--- src/rtl/brnch_pkg.sv ---
// Shared definitions for the branch resolution queue: PC width, queue entry
// record and default queue depth.
package brnch_pkg;

    localparam int PC_W          = 16;
    localparam int BRQ_DEPTH_DEF = 8;

    typedef struct packed {
        logic [PC_W-1:0] tgt;
        logic [PC_W-1:0] fall;
        logic            pred;
    } brq_entry_t;

    // Build a queue entry from its three fields.
    function automatic brq_entry_t mk_entry(input logic [PC_W-1:0] tgt,
                                            input logic [PC_W-1:0] fall,
                                            input logic            pred);
        brq_entry_t e;
        e.tgt  = tgt;
        e.fall = fall;
        e.pred = pred;
        return e;
    endfunction

endpackage

--- src/rtl/brq_store.sv ---
// Entry storage for the branch resolution queue: DEPTH registers, two write
// ports (older slot on port 0) and one asynchronous read port at the head.
// Storage holds pure data and is not reset; occupancy is tracked by the owner.
module brq_store
    import brnch_pkg::*;
#(
    parameter int DEPTH = BRQ_DEPTH_DEF,
    parameter int PW    = $clog2(DEPTH)
) (
    input  logic          clk,
    input  logic          we0,
    input  logic [PW-1:0] wa0,
    input  brq_entry_t    wd0,
    input  logic          we1,
    input  logic [PW-1:0] wa1,
    input  brq_entry_t    wd1,
    input  logic [PW-1:0] ra,
    output brq_entry_t    rd
);

    brq_entry_t mem [DEPTH];

    // Write both enqueue slots; addresses never collide when both are enabled.
    always_ff @(posedge clk) begin
        if (we0) mem[wa0] <= wd0;
        if (we1) mem[wa1] <= wd1;
    end

    assign rd = mem[ra];

endmodule

--- src/rtl/brnch_rslv_q.sv ---
// Branch resolution queue. Holds in-flight predicted branches in program
// order, resolves the oldest one, and emits a registered mispredict pulse and
// corrected PC. A mispredict flushes the queue and drops same-cycle enqueues.
// Optional feature: define BRQ_STATS_EN to add saturating resolve/mispredict
// counters on ports stat_rslv and stat_mispred.
module brnch_rslv_q
    import brnch_pkg::*;
#(
    parameter int DEPTH = BRQ_DEPTH_DEF
) (
    input  logic                     clk,
    input  logic                     rst_n,
    input  logic                     enq_vld0,
    input  logic                     enq_vld1,
    input  logic [PC_W-1:0]          enq_tgt0,
    input  logic [PC_W-1:0]          enq_tgt1,
    input  logic [PC_W-1:0]          enq_fall0,
    input  logic [PC_W-1:0]          enq_fall1,
    input  logic                     enq_pred0,
    input  logic                     enq_pred1,
    output logic                     enq_rdy,
    input  logic                     rslv_vld,
    input  logic                     rslv_tkn,
    output logic                     mispred,
    output logic [PC_W-1:0]          redirect_pc,
    output logic [$clog2(DEPTH):0]   q_cnt,
    output logic                     ovf_err
`ifdef BRQ_STATS_EN
    ,
    output logic [15:0]              stat_rslv,
    output logic [15:0]              stat_mispred
`endif
);

    localparam int PW = $clog2(DEPTH);
    localparam int CW = PW + 1;

    logic [PW-1:0] head;
    logic [PW-1:0] tail;
    brq_entry_t    head_ent;

    logic          enq_any;
    logic          pop;
    logic          mis;
    logic          acc;
    logic [CW-1:0] nenq;
    logic          we0;
    logic          we1;
    logic [PW-1:0] wa1;

    assign enq_rdy = (q_cnt <= CW'(DEPTH - 2));

    brq_store #(
        .DEPTH (DEPTH),
        .PW    (PW)
    ) u_store (
        .clk (clk),
        .we0 (we0),
        .wa0 (tail),
        .wd0 (mk_entry(enq_tgt0, enq_fall0, enq_pred0)),
        .we1 (we1),
        .wa1 (wa1),
        .wd1 (mk_entry(enq_tgt1, enq_fall1, enq_pred1)),
        .ra  (head),
        .rd  (head_ent)
    );

    // Decode this cycle's resolve and enqueue; a mispredict squashes enqueues.
    always_comb begin
        enq_any = enq_vld0 | enq_vld1;
        pop     = rslv_vld & (q_cnt != '0);
        mis     = pop & (rslv_tkn != head_ent.pred);
        acc     = enq_any & enq_rdy & ~mis;
        nenq    = '0;
        if (acc) nenq = CW'(enq_vld0) + CW'(enq_vld1);
        we0     = acc & enq_vld0;
        we1     = acc & enq_vld1;
        wa1     = tail + PW'(enq_vld0);
    end

    // Pointer/occupancy update, registered resolve outputs and sticky overflow.
    always_ff @(posedge clk or negedge rst_n) begin
        if (!rst_n) begin
            head        <= '0;
            tail        <= '0;
            q_cnt       <= '0;
            mispred     <= 1'b0;
            redirect_pc <= '0;
            ovf_err     <= 1'b0;
        end else begin
            if (mis) begin
                head  <= tail;
                q_cnt <= '0;
            end else begin
                head  <= head + PW'(pop);
                tail  <= tail + PW'(nenq);
                q_cnt <= q_cnt + nenq - CW'(pop);
            end
            mispred <= mis;
            if (pop) redirect_pc <= rslv_tkn ? head_ent.tgt : head_ent.fall;
            if (enq_any && !enq_rdy) ovf_err <= 1'b1;
        end
    end

`ifdef BRQ_STATS_EN
    function automatic logic [15:0] sat_inc(input logic [15:0] v, input logic en);
        return (en && (v != 16'hFFFF)) ? v + 16'd1 : v;
    endfunction

    // Saturating counters of resolves and mispredicts.
    always_ff @(posedge clk or negedge rst_n) begin
        if (!rst_n) begin
            stat_rslv    <= '0;
            stat_mispred <= '0;
        end else begin
            stat_rslv    <= sat_inc(stat_rslv, pop);
            stat_mispred <= sat_inc(stat_mispred, mis);
        end
    end
`endif

endmodule

--- config.mk ---
export PLATFORM = asap7
export DESIGN_NAME = brnch_rslv_q
export DESIGN_NICKNAME = d
export VERILOG_FILES = /design/src/rtl/brnch_pkg.sv /design/src/rtl/brq_store.sv /design/src/rtl/brnch_rslv_q.sv
export SDC_FILE = /design/constraint.sdc
export NUM_CORES = 1
export LEC_CHECK = 0
export BUFFER_PORTS_ARGS = -buffer_cell BUFx4_ASAP7_75t_R
export CAP_MARGIN = 0
export CELL_PAD_IN_SITES_DETAIL_PLACEMENT = 2
export CELL_PAD_IN_SITES_GLOBAL_PLACEMENT = 2
export CORE_MARGIN = 2
export CORE_UTILIZATION = 41
export CORNER = WC
export DETAILED_ROUTE_END_ITERATION = 8
export PLACE_DENSITY = 0.84
export SYNTH_ARGS = -nofsm -noshare
export SYNTH_HDL_FRONTEND = slang
export SYNTH_SLANG_ARGS = --single-unit
--- constraint.sdc ---
# times in ps, capacitances in fF
create_clock -name clk -period 1019 [get_ports clk]
set_clock_uncertainty 5 [all_clocks]
set_input_delay 152.85 -clock clk [delete_from_list [all_inputs] [get_ports clk]]
set_output_delay 152.85 -clock clk [all_outputs]
set_load 10 [all_outputs]
==> results of run 1 <==
## where the power goes
group | internal (mW) | total [mW] | switching (mW) | leakage (nW)
clock | 0.121 | 0.226 | 0.104 | 169
combinational | 0.490 | 1.08 | 0.592 | 1720
sequential | 0.526 | 0.605 | 0.0785 | 902
total | 1.14 | 1.91 | 0.774 | 2790
## state kept, by name (all words and copies together) (netlist names)
register	cells
q_cnt	4
mispred	1
tail	3
redirect_pc	16
head	3
u_store.mem	264
ovf_err	1
## cell usage in the layout (no fill, tap or decap), types with 3 or more instances in the layout
master | Yosys | final
INVx1_ASAP7_75t_R | 297 | 294
DFFHQNx1_ASAP7_75t_R | 264 | 264
OA211x2_ASAP7_75t_R | 160 | 160
AO21x1_ASAP7_75t_R | 156 | 156
OR3x1_ASAP7_75t_R | 152 | 152
OA22x2_ASAP7_75t_R | 134 | 134
NAND2x1_ASAP7_75t_R | 108 | 108
AO32x1_ASAP7_75t_R | 102 | 102
BUFx4_ASAP7_75t_R | 0 | 94
OA21x2_ASAP7_75t_R | 59 | 59
AND2x2_ASAP7_75t_R | 48 | 48
AND3x1_ASAP7_75t_R | 45 | 45
AOI21x1_ASAP7_75t_R | 35 | 35
AND4x1_ASAP7_75t_R | 35 | 35
BUFx2_ASAP7_75t_R | 162 | 35
OAI21x1_ASAP7_75t_R | 34 | 34
OA31x2_ASAP7_75t_R | 33 | 33
AOI22x1_ASAP7_75t_R | 28 | 28
DFFASRHQNx1_ASAP7_75t_R | 28 | 28
TIEHIx1_ASAP7_75t_R | 1 | 28
BUFx16f_ASAP7_75t_R | 0 | 16
AO21x2_ASAP7_75t_R | 13 | 13
BUFx3_ASAP7_75t_R | 8 | 11
NOR2x1_ASAP7_75t_R | 10 | 10
XNOR2x2_ASAP7_75t_R | 10 | 10
BUFx5_ASAP7_75t_R | 0 | 6
OR2x2_ASAP7_75t_R | 5 | 5
INVx2_ASAP7_75t_R | 1 | 4
OR4x1_ASAP7_75t_R | 3 | 3
AND5x2_ASAP7_75t_R | 3 | 3
BUFx8_ASAP7_75t_R | 0 | 3
BUFx4f_ASAP7_75t_R | 3 | 3
INVx3_ASAP7_75t_R | 1 | 3
## metrics by stage
stage / hold slack [ps] / area [um^2]
after floorplan: 69.0 / 249
after global placement: 71.2 / 252
after detailed placement: 71.9 / 252
after CTS: 34.9 / 260
after global routing: 35.0 / 260
final: 37.0 / 260
## per-layer routing
layer | routed length (um) | up-vias | share of wire (%)
M3 | 4230 | 1437 | 51
M4 | 982 | 180 | 12
M6 | 0 | 0 | 0
M7 | 0 | - | 0
M2 | 2870 | 11800 | 35
M5 | 226 | 0 | 2.7
M1 | - | 7020 | -
## final cells by class
| class | instances | share of cell area (%) |
|---|---|---|
| flip-flops and latches | 292 | 33.7 |
| multi-input cells | 1187 | 50.4 |
| inverters | 299 | 5.07 |
| tie cells | 28 | 0.471 |
| well taps | 180 | 2.02 |
| clock inverters | 7 | 0.263 |
| repair buffers | 146 | 5.31 |
| clock buffers | 26 | 2.80 |
## Yosys cell counts, types with 2 or more instances
| library cell | count | area [um^2] |
|---|---|---|
| OR3x1_ASAP7_75t_R | 152 | 13.3 |
| NAND2x2_ASAP7_75t_R | 2 | 0.292 |
| BUFx6f_ASAP7_75t_R | 14 | 2.04 |
| AO21x1_ASAP7_75t_R | 156 | 13.6 |
| OA21x2_ASAP7_75t_R | 59 | 6.02 |
| OA22x2_ASAP7_75t_R | 134 | 19.5 |
| BUFx12f_ASAP7_75t_R | 3 | 0.787 |
| BUFx3_ASAP7_75t_R | 8 | 0.700 |
| DFFHQNx1_ASAP7_75t_R | 264 | 77.0 |
| NOR2x1_ASAP7_75t_R | 10 | 0.875 |
| AO21x2_ASAP7_75t_R | 13 | 1.33 |
| AOI21x1_ASAP7_75t_R | 35 | 4.08 |
| OR2x2_ASAP7_75t_R | 5 | 0.437 |
| BUFx2_ASAP7_75t_R | 162 | 11.8 |
| AND3x1_ASAP7_75t_R | 45 | 3.94 |
| OAI21x1_ASAP7_75t_R | 34 | 3.97 |
| OA31x2_ASAP7_75t_R | 33 | 7.22 |
| AND4x2_ASAP7_75t_R | 2 | 0.233 |
| AO32x1_ASAP7_75t_R | 102 | 11.9 |
| OR4x1_ASAP7_75t_R | 3 | 0.306 |
| AND5x2_ASAP7_75t_R | 3 | 0.875 |
| AND4x1_ASAP7_75t_R | 35 | 3.57 |
| BUFx4f_ASAP7_75t_R | 3 | 0.350 |
| INVx1_ASAP7_75t_R | 297 | 13.0 |
| AO22x1_ASAP7_75t_R | 2 | 0.262 |
| XNOR2x2_ASAP7_75t_R | 10 | 1.60 |
| DFFASRHQNx1_ASAP7_75t_R | 28 | 10.6 |
| AOI22x1_ASAP7_75t_R | 28 | 4.08 |
| AO221x1_ASAP7_75t_R | 2 | 0.292 |
| OA211x2_ASAP7_75t_R | 160 | 18.7 |
| NAND2x1_ASAP7_75t_R | 108 | 9.45 |
| AND2x2_ASAP7_75t_R | 48 | 4.20 |
## path summary, 6_finish.rpt
| kind | startpoint | endpoint | slack [ps] | depth (start not counted) |
|---|---|---|---|---|
| min in group clk | rslv_vld | q_cnt[3]$_DFF_PN0_ | 67 | 3 |
| worst max-delay path | head[0]$_DFF_PN0_ | u_store.mem[1][15]$_DFFE_PP_ | 130 | 10 |
| worst min-delay path | rst_n | redirect_pc[7]$_DFFE_PN0P_ | 37 | 1 |
| worst min register to register | u_store.mem[2][9]$_DFFE_PP_ | u_store.mem[2][9]$_DFFE_PP_ | 71 | 1 |
| worst max register to register | head[0]$_DFF_PN0_ | u_store.mem[1][15]$_DFFE_PP_ | 130 | 10 |
| max in group asynchronous | rst_n | head[0]$_DFF_PN0_ | 934 | 1 |
## worst register-to-register path, stage delays in order (launching register included)
cell and delay [ps]:
DFFASRHQNx1_ASAP7_75t_R 162, AND2x2_ASAP7_75t_R 65, OA211x2_ASAP7_75t_R 56, AO21x1_ASAP7_75t_R 51
OR3x1_ASAP7_75t_R 104, AND2x4_ASAP7_75t_R 63, INVx4_ASAP7_75t_R 29, BUFx2_ASAP7_75t_R 128
NOR2x1_ASAP7_75t_R 63, BUFx2_ASAP7_75t_R 87, OA22x2_ASAP7_75t_R 64
## cell families after synthesis
family	count (synthesis)	share of synthesized area [%]
compound gates	760	36.9
buf+inv	489	11.6
simple gates	415	15.3
flops	292	35.4
xor+xnor	10	0.648
fa+ha+maj	2	0.136
other cells	1	0.0177
==> key figures, run 1 <==
Drt
  – Count of unresolved DRC violations after routing: 0
  – Total Wirelength: slightly above 8 mm
  – Initial detailed-routing violation count: 523
  – Average via count per standard cell: roughly 9.4
  – Drt wl/cell: 3.83 um
  – Remaining antenna violation count after routing: 0
  – DR pass1 iterations: 5
  – Overall via count from detail_route: 20500

Logic synthesis
  – Synthesized area divided by synthesized cell count: 0.126 um^2
  – Most common flop cell mapped by yosys: DFFHQNx1_ASAP7_75t_R
  – Synthesized instance count: 1969
  – Post-Synthesis Cell Area: 247 um^2
  – Sequential-to-total area share from yosys stat: 35.4%
  – Number of warning messages in the yosys log: 1
  – Number of unique standard cell types used by synthesis: 41
  – FFs w/ async S/R, synth: 9.59%
  – Flip-flop and latch count after synthesis: 292

Floorplan
  – Core region area: 596 um^2
  – Initial Utilization: between 40% and 50%
  – Cell row count: 90
  – Die height: 28.6 um
  – Die Width: 28.6 um
  – I/O pin total: between 90 and 100
  – Die area: just over 800 um^2

Placement
  – Detailed placer's ending HPWL: 5.10 mm
  – Count of placed standard cells including taps: 2132
  – Number of input and output port buffers inserted: 94
  – Post-place setup slack: 158 ps
  – Final GP Congestion: approximately 0.57

Final layout
  – Area taken by flip-flops and latches: between 80 and 90 um^2
  – Fraction of layout cells with a size suffix above 1: 33.0%
  – Area occupied by multi-input gates: 131 um^2
  – Filler cell count: 3619
  – Area Overhead vs Synth: 5.08%
  – Layout Nets: 2046
  – Final instance count without filler cells: approximately 2200
  – N_diodes: 0
  – Utilization after layout: 43.7%

Global routing
  – Fraction of M3 tracks used by global routing: 25.6%
  – M4 track demand over resource in global routing: about 3.3%
  – M2 track demand over resource in global routing: 25.2%
  – Total routing usage reported by global routing: 11.7%
  – First-pass GRT wire length: between 10 and 15 mm
  – Overall overflow remaining after global route: 0
  – Largest net degree at the start of global routing: 77
  – Busiest metal layer after global routing: M3
  – Via count of the first global-routing pass: 18600

STA
  – Final setup violation count: 0
  – Final critical path time including I/O delays and setup: 889 ps
  – Setup repair after global routing missed its margin: false
  – Number of hold violations in the final report: 0
  – Final TNS setup: 0 ps
  – Transition time at the pin with the least slew margin: between 200 and 300 ps
  – Slew Limit Fails: 0
  – Crit share post-route: 87.3%
  – Max-slew headroom at the worst pin: 12.6%
  – Achievable Freq: 1120 MHz
  – Final setup slack of the worst path: between 100 and 150 ps

Critical path
  – Type of the worst setup path: flip-flop to flip-flop
  – Crit end category: flip-flop
  – Library cell appearing most often on the critical path: BUFx2_ASAP7_75t_R
  – Crit path largest cell delay: 162 ps
  – Critical path required time: 1131 ps
  – Largest fanout on the critical path: 36
  – Cell with the biggest individual delay on the critical path: DFFASRHQNx1_ASAP7_75t_R
  – Worst-path cell chain: AND2x2 -> OA211x2 -> AO21x1 -> OR3x1 -> AND2x4 -> INVx4 -> BUFx2 -> NOR2x1 -> BUFx2 -> OA22x2
  – Buf+Inv Stages, Crit Path: 3
  – WP data arrival: 1002 ps
  – Dominant delay contributor by cell family on the critical path: simple AND/OR/NAND/NOR gates
  – Crit start category: flip-flop

Hold path
  – Worst min-delay path class: input port to asynchronous set/reset pin

Pwr
  – Ratio of total power to cell area: roughly 7400 mW/mm^2
  – Worst vdd ir: 2.51 mV
  – Design Power: roughly 1.9 mW
  – LEAKAGE: 2790 nW

Clock tree
  – TritonCTS clock tree: built
  – Clock slew at reported path FFs: 25 ps
  – Clock latency on the worst-skew pair: 132 ps
  – Hold bufs inserted after CTS: 0
  – Number of post-CTS setup repair buffers: 0
  – CTS Root Cell: BUFx8_ASAP7_75t_R
  – Max clock buf depth: 3
  – CTS sink cnt: 292
  – Post-cts resize count: 0
  – Maximum level of the CTS H-tree: 1
  – Number of CTS-inserted buffers: 19

Job
  – Max cap viols: 0

Outcome
  – Result of the run: complete, no violations
Power figures use the tool's default switching activity.
==> run 2, diff against run 1 <==
--- a/config.mk
+++ b/config.mk
@@ -11,3 +11,2 @@
 export CELL_PAD_IN_SITES_GLOBAL_PLACEMENT = 2
-export CORE_MARGIN = 2
 export CORE_UTILIZATION = 41
--- a/constraint.sdc
+++ b/constraint.sdc
@@ -5,2 +5,2 @@
 set_output_delay 152.85 -clock clk [all_outputs]
-set_load 10 [all_outputs]
+set_load 0.5 [all_outputs]
==> run 2 against run 1 <==
Net effect:
- maximum frequency rose by 7.2%
- worst hold slack improved by 2.4 ps
- via count rose by 0.81%
- clock-buffer cell count up 5
- routed wire length down 2.8%
==> key figures, run 2 (synthesis results as in run 1) <==
Pwr
  – Internal Pwr Total: 1.14 mW (about the same)
  – Proportion of power drawn by the clock network: 11.5% (-0.3 points)
  – Comb pwr share: 56.2% (-0.4 points)
  – Ratio of total power to cell area: 7180 mW/mm^2 (-2.5%)
  – Design Power: 1.86 mW (-2.7%)
  – Worst vdd ir: 3.01 mV (+20%)
  – Reported net switching power: 0.724 mW (-6.5%)
  – LEAKAGE: 2790 nW (-0.30%)
  – Sequential fraction of design power: 32.3% (+0.7 points)
  – Switching share of power: 38.9% (-1.6 points)

Critical path
  – Crit end category: flip-flop
  – WP data arrival: 920 ps (-82 ps)
  – Buf+Inv Stages, Crit Path: 1 (-2)
  – Crit path largest cell delay: 142 ps (-20 ps)
  – Dominant delay contributor by cell family on the critical path: compound AO/OA/AOI/OAI gates
  – Critical path required time: 1108 ps (-23 ps)
  – Largest fanout on the critical path: 32 (-11%)
  – Worst-path cell chain: AND2x2 -> OA211x2 -> AO21x1 -> OAI21x1 -> AND2x4 -> INVx4 -> OR3x1 -> OA211x2 -> FAx1 -> XNOR2x2 -> XNOR2x2 -> AND3x1
  – Type of the worst setup path: flip-flop to flip-flop
  – Crit start category: flip-flop
  – Cell with the biggest individual delay on the critical path: DFFASRHQNx1_ASAP7_75t_R

STA
  – Achievable Freq: 1200 MHz (+7.2%)
  – Crit share post-route: 81.5% (-5.8 points)
  – Slew Limit Fails: 0 (unchanged)
  – Final setup violation count: 0 (unchanged)
  – Number of hold violations in the final report: 0 (unchanged)
  – Max-slew headroom at the worst pin: 6.19% (-6.4 points)
  – Transition time at the pin with the least slew margin: 300 ps (+20.5 ps)
  – Final critical path time including I/O delays and setup: 830 ps (-59.4 ps)
  – Final TNS setup: 0 ps (unchanged)
  – Setup repair after global routing missed its margin: false

Final layout
  – Fraction of layout cells with a size suffix above 1: 32.9% (-0.10 points)
  – Area Overhead vs Synth: 4.90%
  – N_diodes: 0 (unchanged)
  – Most common cell after layout, fill and taps aside: INVx1_ASAP7_75t_R
  – Area occupied by multi-input gates: 131 um^2 (unchanged)
  – Final instance count without filler cells: 2162 (-0.14%)
  – Area taken by flip-flops and latches: 87.6 um^2 (unchanged)
  – Register name with the most flops: u_store.mem
  – Flip-flop count of the largest register, all copies and words added: 264 (unchanged)
  – Layout Nets: 2043 (-0.15%)
  – Largest registers ranked by flip-flop count: u_store.mem (264), redirect_pc (16), q_cnt (4)
  – Commonest non-fill, non-tap cells in the layout: INVx1_ASAP7_75t_R, DFFHQNx1_ASAP7_75t_R, OA211x2_ASAP7_75t_R
  – Filler cell count: 3616 (-0.083%)

Clock tree
  – Max clock buf depth: 3 (unchanged)
  – Number of post-CTS setup repair buffers: 0 (unchanged)
  – Clock slew at reported path FFs: 23 ps (-2 ps)
  – TritonCTS clock tree: built
  – Number of CTS-inserted buffers: 19 (unchanged)
  – Post-cts resize count: 0 (unchanged)
  – Maximum level of the CTS H-tree: 1 (unchanged)
  – Clock latency on the worst-skew pair: 128 ps (-4 ps)
  – CTS Root Cell: BUFx8_ASAP7_75t_R
  – CTS sink cnt: 292 (unchanged)
  – Hold bufs inserted after CTS: 0 (unchanged)

Drt
  – Total length of routed M3 wires: 4.04 mm (-4.4%)
  – Drt wl/cell: 3.73 um (-2.7%)
  – M4 Wirelength: 964 um (-1.8%)
  – M2 WL: 2.84 mm (-0.77%)
  – Average via count per standard cell: 9.54 (+0.95%)
  – Count of unresolved DRC violations after routing: 0 (unchanged)
  – Remaining antenna violation count after routing: 0 (unchanged)
  – Overall via count from detail_route: 20600 (+0.81%)
  – Initial detailed-routing violation count: 483 (-7.6%)
  – Total Wirelength: 8.07 mm (-2.8%)
  – DR pass1 iterations: 4 (-1)

Outcome
  – Result of the run: complete, no violations

Floorplan
  – Cell row count: 90 (unchanged)
  – Core region area: 596 um^2 (unchanged)
  – Die Width: 26.6 um (-7.0%)
  – I/O pin total: 95 (unchanged)
  – Initial Utilization: 41.5% (unchanged)
  – Die height: 26.6 um (-7.0%)
  – Die area: 706 um^2 (-14%)

Global routing
  – Overall overflow remaining after global route: 0 (unchanged)
  – First-pass GRT wire length: 11.5 mm (-2.9%)
  – Via count of the first global-routing pass: 18800 (+1.4%)
  – Largest net degree at the start of global routing: 96 (+25%)
  – Total routing usage reported by global routing: 13.3% (+1.6 points)

Job
  – Max cap viols: 0 (unchanged)

Placement
  – Final GP Congestion: 0.579 (+0.78%)
  – Detailed placer's ending HPWL: 4.89 mm (-4.0%)
  – Count of placed standard cells including taps: 2129 (-0.14%)
  – Number of input and output port buffers inserted: 94 (unchanged)

Hold path
  – Worst min-delay path class: input port to asynchronous set/reset pin
run 2: routing by layer:
layer / global-route usage [%] / up-vias / part of all wire, %
M1: - / 7014 / -
M2: 29.9 / 11900 / 35
M3: 28.9 / 1548 / 50
M4: 2.91 / 189 / 12
M5: 2.41 / 4 / 2.5
M6: 0 / 2 / 0.025
M7: 0.135 / - / 0.11
run 2: final cells by class:
type / instances / share of cell area (%)
clock buffers: 31 / 2.83
clock inverters: 2 / 0.0505
inverters: 299 / 5.08
multi-input cells: 1187 / 50.5
flip-flops and latches: 292 / 33.7
well taps: 180 / 2.02
tie cells: 28 / 0.472
repair buffers: 143 / 5.34
run 2: stage by stage:
stage / hold slack, ps / cell area (um^2) / util [%] / setup slack [ps]
3_5_place_dp: 71.7 / 252 / 42.3 / 200
5_1_grt: 35.1 / 260 / 43.6 / 170
2_1_floorplan: 69.0 / 249 / - / 282
4_1_cts: 34.2 / 260 / 43.6 / 193
3_3_place_gp: 71.0 / 252 / 42.3 / 211
6_report: 39.4 / 260 / 43.6 / 189
run 2: path summary, 6_finish.rpt:
path | from | end | slack (ps) | cells after the start
max | head[1]$_DFF_PN0_ | q_cnt[2]$_DFF_PN0_ | 189 | 12
min | rst_n | redirect_pc[14]$_DFFE_PN0P_ | 39 | 1
max reg2reg | head[1]$_DFF_PN0_ | q_cnt[2]$_DFF_PN0_ | 189 | 12
min reg2reg | u_store.mem[2][24]$_DFFE_PP_ | u_store.mem[2][24]$_DFFE_PP_ | 72 | 1
max in group asynchronous | rst_n | redirect_pc[10]$_DFFE_PN0P_ | 932 | 1
min in group clk | rslv_vld | q_cnt[3]$_DFF_PN0_ | 71 | 3
run 2: power groups by stage:
stage,combinational (mW),sequential (mW),clock [mW]
final,1.05,0.602,0.214
after global routing,1.08,0.610,0.222
after CTS,1.03,0.603,0.215
after detailed placement,1.03,0.612,0
after global placement,1.01,0.609,0
after floorplan,0.883,0.597,0
==> run 3, diff against run 2 <==
- clock period: 1019 -> 810 ps (I/O delays scaled with it)
==> run 3 against run 2 <==
Net effect:
- highest routed layer unchanged
- design area increased by 0.47%
- global-route usage increased by 0.56 points
- clock-buffer cell count increased by 1
- largest power group unchanged
- worst setup slack got worse by 170 ps
- final cell count increased by 0.56%
- sequential share of layout area decreased by 0.16 points
==> key figures, run 3 (synthesis results as in run 1) <==
Drt
  – Remaining antenna violation count after routing: 0 (unchanged)
  – Overall via count from detail_route: 20700 (+0.62%)
  – Total Wirelength: 8.37 mm (+3.8%)
  – DR pass1 iterations: 4 (unchanged)
  – Initial detailed-routing violation count: 623 (+29%)
  – Count of unresolved DRC violations after routing: 0 (unchanged)
  – Average via count per standard cell: 9.54 (about the same)
  – Drt wl/cell: 3.85 um (+3.2%)

Pwr
  – Reported net switching power: 0.927 mW (+28%)
  – Design Power: 2.37 mW (+27%)
  – Comb pwr share: 56.4% (+0.2 points)
  – Proportion of power drawn by the clock network: 11.5% (about the same)
  – Internal Pwr Total: 1.44 mW (+26%)
  – Worst vdd ir: 4.17 mV (+39%)
  – Sequential fraction of design power: 32.1% (-0.2 points)
  – Switching share of power: 39.2% (+0.30 points)
  – Ratio of total power to cell area: 9070 mW/mm^2 (+26%)
  – LEAKAGE: 2810 nW (+0.95%)

Floorplan
  – Core region area: 596 um^2 (unchanged)
  – Die height: 26.6 um (unchanged)
  – Initial Utilization: 41.5% (unchanged)
  – I/O pin total: 95 (unchanged)
  – Die area: 706 um^2 (unchanged)
  – Die Width: 26.6 um (unchanged)
  – Cell row count: 90 (unchanged)

Clock tree
  – Number of CTS-inserted buffers: 19 (unchanged)
  – CTS sink cnt: 292 (unchanged)
  – CTS Root Cell: BUFx8_ASAP7_75t_R
  – Number of post-CTS setup repair buffers: 0 (unchanged)
  – Max clock buf depth: 3 (unchanged)
  – Clock latency on the worst-skew pair: 128 ps (about the same)
  – Clock slew at reported path FFs: 24 ps (+2 ps)
  – Hold bufs inserted after CTS: 0 (unchanged)
  – Maximum level of the CTS H-tree: 1 (unchanged)
  – TritonCTS clock tree: built
  – Post-cts resize count: 0 (unchanged)

Final layout
  – Flip-flop count of the largest register, all copies and words added: 264 (unchanged)
  – Design Area, Final: 261 um^2 (+0.47%)
  – Filler cell count: 3684 (+1.9%)
  – Largest registers ranked by flip-flop count: u_store.mem (264), redirect_pc (16), q_cnt (4)
  – Most common cell after layout, fill and taps aside: INVx1_ASAP7_75t_R
  – Layout Nets: 2055 (+0.59%)
  – Commonest non-fill, non-tap cells in the layout: INVx1_ASAP7_75t_R, DFFHQNx1_ASAP7_75t_R, OA211x2_ASAP7_75t_R
  – Fraction of layout cells with a size suffix above 1: 33.3% (+0.40 points)
  – N_diodes: 0 (unchanged)
  – Register name with the most flops: u_store.mem
  – Area Overhead vs Synth: 5.39%

Critical path
  – Crit end category: flip-flop
  – Largest fanout on the critical path: 22 (-31%)
  – Launch point of the critical path: head[0]$_DFF_PN0_
  – Critical path required time: 907 ps (-202 ps)
  – Cell with the biggest individual delay on the critical path: DFFASRHQNx1_ASAP7_75t_R
  – Type of the worst setup path: flip-flop to flip-flop
  – Worst-path cell chain: AND2x2 -> OA211x2 -> AO21x1 -> OAI21x1 -> BUFx2 -> AND4x2 -> BUFx2 -> AO32x1 -> OA22x2
  – Crit start category: flip-flop
  – WP data arrival: 886 ps (-34 ps)
  – Crit path largest cell delay: 132 ps (-10 ps)
  – Library cell appearing most often on the critical path: BUFx2_ASAP7_75t_R
  – Reg2Reg Launch Point: head[0]$_DFF_PN0_

STA
  – Final critical path time including I/O delays and setup: 789 ps (-40.9 ps)
  – Setup repair after global routing missed its margin: false
  – Min Hold Slack: 8.04 ps (-31.4 ps)
  – Number of hold violations in the final report: 0 (unchanged)
  – Final setup violation count: 0 (unchanged)
  – Final setup slack of the worst path: 20.8 ps (-168 ps)
  – Achievable Freq: 1270 MHz (+5.2%)
  – Final TNS setup: 0 ps (unchanged)
  – Max-slew headroom at the worst pin: 5.83% (-0.35 points)
  – Slew Limit Fails: 0 (unchanged)
  – Transition time at the pin with the least slew margin: 301 ps (+1.13 ps)
  – Crit share post-route: 97.4% (+16 points)

Global routing
  – Total routing usage reported by global routing: 13.9% (+0.56 points)
  – First-pass GRT wire length: 11.9 mm (+3.3%)
  – Overall overflow remaining after global route: 0 (unchanged)
  – Largest net degree at the start of global routing: 97 (+1.0%)
  – Via count of the first global-routing pass: 19000 (+0.84%)

Job
  – Max cap viols: 0 (unchanged)

Outcome
  – Result of the run: complete, no violations

Placement
  – Total placed instance area: 253 um^2 (+0.47%)
  – Final GP Congestion: 0.585 (+0.98%)
  – Post-place setup slack: 52.1 ps (-148 ps)
  – Number of input and output port buffers inserted: 94 (unchanged)
  – Detailed placer's ending HPWL: 5.08 mm (+3.7%)

Hold path
  – Worst min-delay path class: input port to asynchronous set/reset pin
run 3: changes by cell type in the layout (fill, tap and decap cells not counted), sizes merged:
cell,before,now
BUF,174,187
INV,301,300
run 3: final cells by class:
type                    instances  area (um^2)  share of cell area, %
repair buffers                155         15.0                   5.76
well taps                     180         5.25                   2.01
inverters                     299         13.2                   5.05
clock inverters                 1        0.102                 0.0391
flip-flops and latches        292         87.6                   33.6
multi-input cells            1187          131                   50.2
clock buffers                  32         7.41                   2.84
tie cells                      28         1.22                  0.470
run 3: through the flow:
step	instances	utilization (%)
after floorplan	1996	-
after global routing	2174	43.8
after CTS	2174	43.8
after detailed placement	2141	42.5
final	2174	43.8
after global placement	2141	42.5
run 3: path summary, 6_finish.rpt:
kind / depth (start not counted) / end / slack (ps)
hold / removal: 1 / redirect_pc[11]$_DFFE_PN0P_ / 8
setup reg to reg: 9 / u_store.mem[6][14]$_DFFE_PP_ / 21
min in group clk: 3 / u_store.mem[2][22]$_DFFE_PP_ / 40
max in group asynchronous: 1 / redirect_pc[3]$_DFFE_PN0P_ / 741
setup / recovery: 9 / u_store.mem[6][14]$_DFFE_PP_ / 21
hold reg to reg: 1 / u_store.mem[2][26]$_DFFE_PP_ / 71
run 3: power by group through the flow:
stage / clock [mW] / sequential (mW) / combinational [mW]
finish: 0.271 / 0.759 / 1.34
global route: 0.281 / 0.768 / 1.38
CTS: 0.271 / 0.759 / 1.31
detailed placement: 0 / 0.771 / 1.31
global placement: 0 / 0.767 / 1.29
floorplan: 0 / 0.750 / 1.11
run 3: per-layer routing:
layer	up-vias	wire (um)	track usage (%)
M1	7038	-	-
M2	11800	2910	31.2
M3	1685	4130	29.6
M4	187	1080	3.36
M5	6	242	2.82
M6	4	4	0
M7	-	6	0.0952
run 3: worst max-delay path: cells and delay by family, from the launching register on:
kind | cells | cell delay, ps
AOI/OAI and AO/OA | 5 | 254
buffers and inverters | 2 | 176
and+or+nand+nor | 2 | 166
DFF | 1 | 132
